===== src/rtl/e3_accum.sv =====
// ---------------------------------------------------------------------------
// e3_accum
//   Running multi-digit excess-3 accumulator. It sits downstream of the
//   excess-3 digit multiplier and adds each two-digit product into the sum.
//   The addition is digit-serial, one digit per clock, so an operand takes
//   DIGITS cycles to absorb. A new operand can be accepted in the cycle after
//   completion.
//
// Parameters
//   DIGITS     number of excess-3 digits in the accumulator (2..8)
//
// Ports
//   clk        clock, rising edge
//   rst        synchronous active-high reset
//   clr        synchronous clear, same effect as rst
//   in_valid   in_data holds an operand
//   in_ready   operand can be accepted this cycle
//   in_data    operand in excess-3: [7:4] tens digit, [3:0] units digit
//   sum        accumulated value in excess-3, digit 0 at [3:0]
//   out_valid  one-cycle pulse after sum is updated by a completed addition
//   ovf        sticky: a completed addition carried out of the top digit
//   err        sticky: an accepted operand held an invalid excess-3 code
// ---------------------------------------------------------------------------
module e3_accum #(
    parameter int DIGITS = 4
) (
    input  logic                  clk,
    input  logic                  rst,
    input  logic                  clr,
    input  logic                  in_valid,
    output logic                  in_ready,
    input  logic [7:0]            in_data,
    output logic [4*DIGITS-1:0]   sum,
    output logic                  out_valid,
    output logic                  ovf,
    output logic                  err
);

    localparam int W     = 4 * DIGITS;
    localparam int IDX_W = $clog2(DIGITS);
    localparam logic [IDX_W-1:0] LAST = IDX_W'(DIGITS - 1);

    typedef enum logic {IDLE, ADD} state_t;

    state_t           state;
    logic [W-1:0]     work;      // working copy of sum, rotated one digit per cycle
    logic [W-1:0]     opnd;      // operand, shifted alongside work
    logic             carry;
    logic [IDX_W-1:0] idx;

    logic [W-1:0]     op_ext;
    logic [W-1:0]     work_next;
    logic [4:0]       step;
    logic             accept;
    logic             bad_op;

    // True when a 4-bit code is outside the excess-3 digit range 3..12.
    function automatic logic bad_code(input logic [3:0] d);
        return (d < 4'd3) || (d > 4'd12);
    endfunction

    // One excess-3 digit addition; returns {carry_out, result_digit}.
    function automatic logic [4:0] digit_add(input logic [3:0] a,
                                             input logic [3:0] b,
                                             input logic       c);
        logic [4:0] t;
        t = ({1'b0, a} - 5'd3) + ({1'b0, b} - 5'd3) + {4'b0000, c};
        if (t >= 5'd10)
            return {1'b1, 4'(t - 5'd10) + 4'd3};
        else
            return {1'b0, t[3:0] + 4'd3};
    endfunction

    // rst/clr gate in_ready directly so no operand slips in during a clear.
    assign in_ready = (state == IDLE) && !rst && !clr;
    assign accept   = in_valid && in_ready;
    assign bad_op   = bad_code(in_data[7:4]) || bad_code(in_data[3:0]);

    // Operand zero-extended with excess-3 zeros in the upper digits.
    always_comb begin
        op_ext = '0;
        for (int k = 0; k < DIGITS; k++)
            op_ext[4*k +: 4] = 4'h3;
        op_ext[7:0] = in_data;
    end

    // The low digit is always the one being processed; the result enters at
    // the top so that after DIGITS steps the word is back in digit order.
    always_comb begin
        step      = digit_add(work[3:0], opnd[3:0], carry);
        work_next = {step[3:0], work[W-1:4]};
    end

    // Control and visible state.
    always_ff @(posedge clk) begin
        if (rst || clr) begin
            state     <= IDLE;
            sum       <= {DIGITS{4'h3}};
            ovf       <= 1'b0;
            err       <= 1'b0;
            out_valid <= 1'b0;
            carry     <= 1'b0;
            idx       <= '0;
        end else begin
            out_valid <= 1'b0;
            case (state)
                IDLE: begin
                    if (accept) begin
                        if (bad_op) begin
                            err <= 1'b1;
                        end else begin
                            carry <= 1'b0;
                            idx   <= '0;
                            state <= ADD;
                        end
                    end
                end
                ADD: begin
                    carry <= step[4];
                    idx   <= idx + IDX_W'(1);
                    if (idx == LAST) begin
                        sum       <= work_next;
                        ovf       <= ovf | step[4];
                        out_valid <= 1'b1;
                        state     <= IDLE;
                    end
                end
                default: state <= IDLE;
            endcase
        end
    end

    // Working registers: loaded at acceptance, shifted while adding.
    always_ff @(posedge clk) begin
        if (state == IDLE) begin
            if (accept && !bad_op) begin
                work <= sum;
                opnd <= op_ext;
            end
        end else begin
            work <= work_next;
            opnd <= {4'h3, opnd[W-1:4]};
        end
    end

endmodule


===== config.mk =====
export PLATFORM = ihp-sg13g2
export DESIGN_NAME = e3_accum
export DESIGN_NICKNAME = d
export VERILOG_FILES = /design/src/rtl/e3_accum.sv
export SDC_FILE = /design/constraint.sdc
export NUM_CORES = 1
export LEC_CHECK = 0
export BUFFER_PORTS_ARGS = -buffer_cell sg13g2_buf_2
export CORE_ASPECT_RATIO = 0.5
export CORE_MARGIN = 20
export CORE_UTILIZATION = 45
export CTS_CLUSTER_SIZE = 6
export DETAILED_ROUTE_END_ITERATION = 8
export HOLD_SLACK_MARGIN = 0.06
export PLACE_DENSITY = 0.7
export SYNTH_ARGS = -nofsm -noshare
export SYNTH_HDL_FRONTEND = slang
export SYNTH_SLANG_ARGS = --single-unit

===== constraint.sdc =====
create_clock -name clk -period 3.4 [get_ports clk]
set_input_delay 0.51 -clock clk [delete_from_list [all_inputs] [get_ports clk]]
set_output_delay 0.51 -clock clk [all_outputs]
set_load 0.01 [all_outputs]

==> flow_metrics.tcl, run 1 <==
set metrics [dict create \
    skew_ns 0.00293 \
    grtUsageTotal 0.0593 \
    leakage_nw 289 \
    wl_per_cell_um 21.7 \
    final_common_cell "nand2_1" \
    clk_latency_ns 0.17 \
    yosys_warnings 1 \
    placed_area_sq_um 5130 \
    io_pins 32 \
    grt_pass1_vias 2230 \
    drc 0 \
    layout_min_cycle_time_ns 1.68 \
    finalPower_mw 1.65 \
    cpMostUsedCell "o21ai_1" \
    drv_fanout 0 \
    grt_pass1_wl_mm 13.8 \
    rows 18 \
    die_area_sq_um 20100 \
    tns_ns 0 \
    place_inst 369 \
    yosysSeqAreaShare 0.511 \
    root_buffer "buf_8" \
    synthToLayoutAreaGrowth_pct 18.5 \
    layout-drive-gt1-share 0.111 \
    slew_viol_final 0 \
    arrival_ns 1.72 \
    start_kind "register" \
    antennaDiodeCount 0 \
    critical_path_buf_inv_count 0 \
    core_sq_um 9600 \
    fp.dieW_um 182 \
    clock.fmax_ghz 0.595 \
    grt-ovfl-total 0 \
    routed_wl_mm 8.21 \
    taps 0 \
    path_max_fanout 8 \
    tightest_slew_ns 0.290 \
    synth_area_sq_um 4510 \
    clock-sinks 47 \
    antenna_left 0 \
    finalNonFillerCells 379 \
    vdd_drop_max_mv 3.22 \
    die_y_um 111 \
    clk_path_buf_depth 2 \
    slowest_delay_ns 0.29 \
    critical_path.top_delay_family "compound AO/OA/AOI/OAI gates" \
    cts_hold_buffers 0 \
    antenna_found_initial 0 \
    power_density_nw_per_um2 309 \
    cts_tree "built" \
    worst_ep_required_time_ns 3.44 \
    postCtsSetupRepairBufs 0 \
    htreeDepth 3 \
    numCtsBuffers 9 \
    grt_setup_unrepaired "no" \
    clk_pin_slew_ns 0.03 \
    via_count 2166 \
    viasPerCell 5.72 \
    slowest_stage "dfrbpq_1" \
    most-common-layout-cells "57 x nand2_1, 47 x dfrbpq_1, 47 x tiehi" \
    gp_congestion 0.499 \
    postLayoutCellArea_sq_um 5340 \
    holdCritPathClass "register to register" \
    r2r_slack_ns 1.72 \
    synth_area_per_cell_sq_um 15.6 \
    synth_cell_types 27 \
    hpwl_mm 6.46 \
    nNetsFinal 392 \
    slew_headroom 0.884 \
    netlist_instances 290 \
    max_cap_violations 0 \
    cp-end-kind "register" \
    path_cells "a21oi_1 -> nor3_1 -> o21ai_1 -> a221oi_1 -> nand2_2 -> mux2_1 -> xnor2_1 -> o21ai_1" \
    fin_crit_sh 0.494 \
    run_status "completed" \
    start_util 0.470 \
    path_class "register to register" \
    drtIter0Drc 73 \
    ctsResizeCount 0 \
    grt_max_degree 9 \
    hold_viol 0 \
    dr.pass1.iters 4 \
    setup_viol 0 \
    synth-seq-cells 47 \
    portBuffers 31 \
]
## cell type report
type / count / area (sq um)
Clock buffer: 9 / 212
Clock inverter: 1 / 5.44
Fill cell: 543 / 4260
Inverter: 14 / 76.2
Multi-Input combinational cell: 212 / 1990
Sequential cell: 47 / 2300
Tie cell: 47 / 341
Timing Repair Buffer: 49 / 412
## kinds of logic after synthesis
family,synth area share
xor+xnor,0.0483
simple gates,0.223
mux,0.00805
flops,0.511
buf+inv,0.0459
other cells,0.00161
compound gates,0.163
## worst register-to-register path: stages (launching register included)
cell and delay (ns):
dfrbpq_1 0.29, a21oi_1 0.17, nor3_1 0.21, o21ai_1 0.11, a221oi_1 0.19, nand2_2 0.16, mux2_1 0.16, xnor2_1 0.15
o21ai_1 0.11
## synthesized netlist by cell type, drive strengths merged
| cell | count | area (sq um) |
|---|---|---|
| nand2b | 8 | 72.6 |
| xnor2 | 11 | 160 |
| a221oi | 6 | 87.1 |
| nor2 | 19 | 138 |
| nor3 | 6 | 61.7 |
| inv | 14 | 76.2 |
| a21o | 5 | 63.5 |
| or2 | 3 | 27.2 |
| o21ai | 25 | 227 |
| nor4 | 1 | 10.9 |
| a21oi | 25 | 227 |
| mux2 | 2 | 36.3 |
| nand4 | 4 | 43.5 |
| a22oi | 12 | 130 |
| nand3b | 2 | 25.4 |
| or3 | 1 | 12.7 |
| dfrbpq | 47 | 2300 |
| nand2 | 58 | 425 |
| xor2 | 4 | 58.1 |
| nor2b | 3 | 27.2 |
| and3 | 2 | 25.4 |
| nand3 | 15 | 136 |
| buf | 16 | 131 |
| tiehi | 1 | 7.26 |
## sequential cells by signal, indices dropped and copies added, names as in the netlist
name and count:
sum 16, work 16, opnd 8, idx 2
carry 1, err 1, out_valid 1, ovf 1
state 1
## through the flow
step           setup slack, ns   util  hold slack, ns
2_1_floorplan             1.77      -           0.273
3_3_place_gp              1.62  0.534           0.274
3_5_place_dp              1.57  0.534           0.276
4_1_cts                   1.73  0.557           0.284
5_1_grt                   1.54  0.557           0.311
6_report                  1.72  0.557           0.284
## routing by layer
layer	part of all wire	track usage	wire, um
Metal5	0	0	0
Metal4	0.0083	0	68
Metal3	0.45	0.0966	3730
Metal2	0.54	0.147	4410
## worst paths after layout
check / start / end / cells past startpoint
hold / removal: ovf / ovf / 2
setup / recovery: work[0] / work[15] / 8
setup reg to reg: work[0] / work[15] / 8
hold reg to reg: ovf / ovf / 2
## report_power, final
group          switching, mW  internal (mW)  total (mW)
Sequential            0.0619          0.855       0.917
Clock                  0.132          0.195       0.328
Combinational          0.238          0.170       0.408
Power figures use the tool's default switching activity.
==> run 2, diff against run 1 <==
--- a/config.mk
+++ b/config.mk
@@ -12,7 +12,7 @@
 export CTS_CLUSTER_SIZE = 6
 export DETAILED_ROUTE_END_ITERATION = 8
 export HOLD_SLACK_MARGIN = 0.06
-export PLACE_DENSITY = 0.7
+export PLACE_DENSITY = 0.72
 export SYNTH_ARGS = -nofsm -noshare
 export SYNTH_HDL_FRONTEND = slang
 export SYNTH_SLANG_ARGS = --single-unit
==> constraint.sdc (replaced) <==
create_clock -name clk -period 1.4 [get_ports clk]
set_input_delay 0.21 -clock clk [delete_from_list [all_inputs] [get_ports clk]]
set_output_delay 0.21 -clock clk [all_outputs]
set_load 0.01 [all_outputs]
==> flow_metrics.tcl, run 2 (synthesized netlist as in run 1, its figures left out) <==
set metrics [dict create \
    leakage_nw 270 \
    io_pins 32 \
    hpwl_mm 6.86 \
    place_inst 403 \
    clock-sinks 47 \
    p_sw_mw 1.16 \
    critical_path.top_delay_family "simple AND/OR/NAND/NOR gates" \
    drtIter0Drc 66 \
    tns_ns -0.163 \
    power_frac_seq 0.508 \
    slew_viol_final 0 \
    start_util 0.470 \
    vdd_drop_max_mv 9.55 \
    reg_top3 "sum (16), work (16), opnd (8)" \
    grt_setup_unrepaired "yes" \
    path_cells "a21oi_2 -> buf_1 -> nand3b_1 -> nand3_1 -> nand3_1 -> buf_4 -> nand2_2 -> mux2_1 -> xnor2_1 -> o21ai_1" \
    nNetsFinal 439 \
    htreeDepth 3 \
    clock.fmax_ghz 0.687 \
    violations "setup timing" \
    synthToLayoutAreaGrowth_pct 27.9 \
    die_area_sq_um 20100 \
    die_y_um 111 \
    clk_path_buf_depth 2 \
    slowest_stage "dfrbpq_2" \
    cpMostUsedCell "nand3_1" \
    cts_hold_buffers 0 \
    drv_fanout 0 \
    setup_viol 4 \
    most-common-layout-cells "55 x nand2_1, 53 x buf_1, 47 x tiehi" \
    antennaDiodeCount 0 \
    wl_metal3_mm 3.83 \
    clk_latency_ns 0.17 \
    slew_headroom 0.871 \
    swShare 0.268 \
    numCtsBuffers 9 \
    antenna_found_initial 0 \
    post-place-ws_ns -0.107 \
    start_kind "register" \
    fp.dieW_um 182 \
    clockPowerShare 0.185 \
    cts_tree "built" \
    taps 0 \
    comb_power_share 0.307 \
    final_common_cell "nand2_1" \
    finalNonFillerCells 426 \
    run_status "finished, violations left" \
    routed_wl_mm 8.99 \
    wl_metal4_um 175 \
    critical_path_buf_inv_count 2 \
    rows 18 \
    path_class "register to register" \
    finalWorstSetupSlack_ns -0.0551 \
    root_buffer "buf_8" \
    antenna_left 0 \
    internal_power_mw 3.18 \
    skew_ns 0.00272 \
    power_density_nw_per_um2 753 \
    clk_pin_slew_ns 0.03 \
    viasPerCell 5.57 \
    layout-drive-gt1-share 0.153 \
    gp_congestion 0.491 \
    wl_per_cell_um 21.1 \
    core_sq_um 9600 \
    path_max_fanout 6 \
    holdCritPathClass "input pin to register" \
    grt_pass1_vias 2282 \
    grt_pass1_wl_mm 14.3 \
    tightest_slew_ns 0.323 \
    regArea_sq_um 2310 \
    slowest_delay_ns 0.22 \
    portBuffers 31 \
    grt-ovfl-total 0 \
    wl_metal2_mm 4.99 \
    multi_input_comb_area_sq_um 2030 \
    grtUsageTotal 0.0606 \
    grt_max_degree 9 \
    layout_min_cycle_time_ns 1.46 \
    via_count 2374 \
    arrival_ns 1.50 \
    max_cap_violations 0 \
    dr.pass1.iters 4 \
    cp-end-kind "register" \
    hold_viol 0 \
    drc 0 \
    worst_ep_required_time_ns 1.44 \
    nFillCells 515 \
    fin_crit_sh 1.04 \
]
[run 2: changes by cell type in the layout (fill, tap and decap cells not counted), sizes merged]
cell	change
buf	+47
[run 2: timing repair]
action	4_1_cts	5_1_grt
setup buffers	8	8
endpoints found under the setup margin	6	8
pin swaps	12	17
gates resized for setup	8	7
[run 2: final cells by class]
cell class | instances | share of cell area
tie | 47 | 0.0591
clock inverter | 1 | 0.000943
clock buffer | 9 | 0.0368
timing repair buffer | 96 | 0.137
sequential | 47 | 0.400
inverter | 14 | 0.0132
multi-input combinational | 212 | 0.353
[run 2: worst min-delay path, cell delays in order]
cell	delay, ns
buf_2	0.07
nand2_1	0.03
o21ai_1	0.04
[run 2: path summary, 6_finish.rpt]
path | to | slack [ns] | depth (start not counted) | from
min reg2reg | ovf | 0.29 | 2 | ovf
max reg2reg | work[15] | -0.06 | 10 | work[0]
max | work[15] | -0.06 | 10 | work[0]
min | opnd[7] | 0.22 | 3 | in_data[7]
[run 2: routing by layer]
metal,part of all wire,global-route usage,vias to the layer above
Metal1,-,-,1257
Metal4,0.019,0,0
Metal2,0.55,0.159,1063
Metal5,0,0,-
Metal3,0.43,0.0918,54
[run 2: metrics by stage]
stage,hold WS [ns],utilization,instance area (sq um),power [mW]
CTS,0.208,0.595,5710,4.24
finish,0.215,0.601,5770,4.34
global placement,0.273,0.562,5400,3.34
floorplan,0.273,-,4840,2.97
global route,0.218,0.601,5770,4.54
detailed placement,0.281,0.562,5400,3.37
[run 2: power by group through the flow]
stage               clock [mW]  combinational, mW  sequential (mW)
global route             0.854               1.46             2.23
CTS                      0.813               1.23             2.20
floorplan                    0              0.801             2.17
finish                   0.803               1.33             2.21
global placement             0               1.14             2.20
detailed placement           0               1.16             2.21
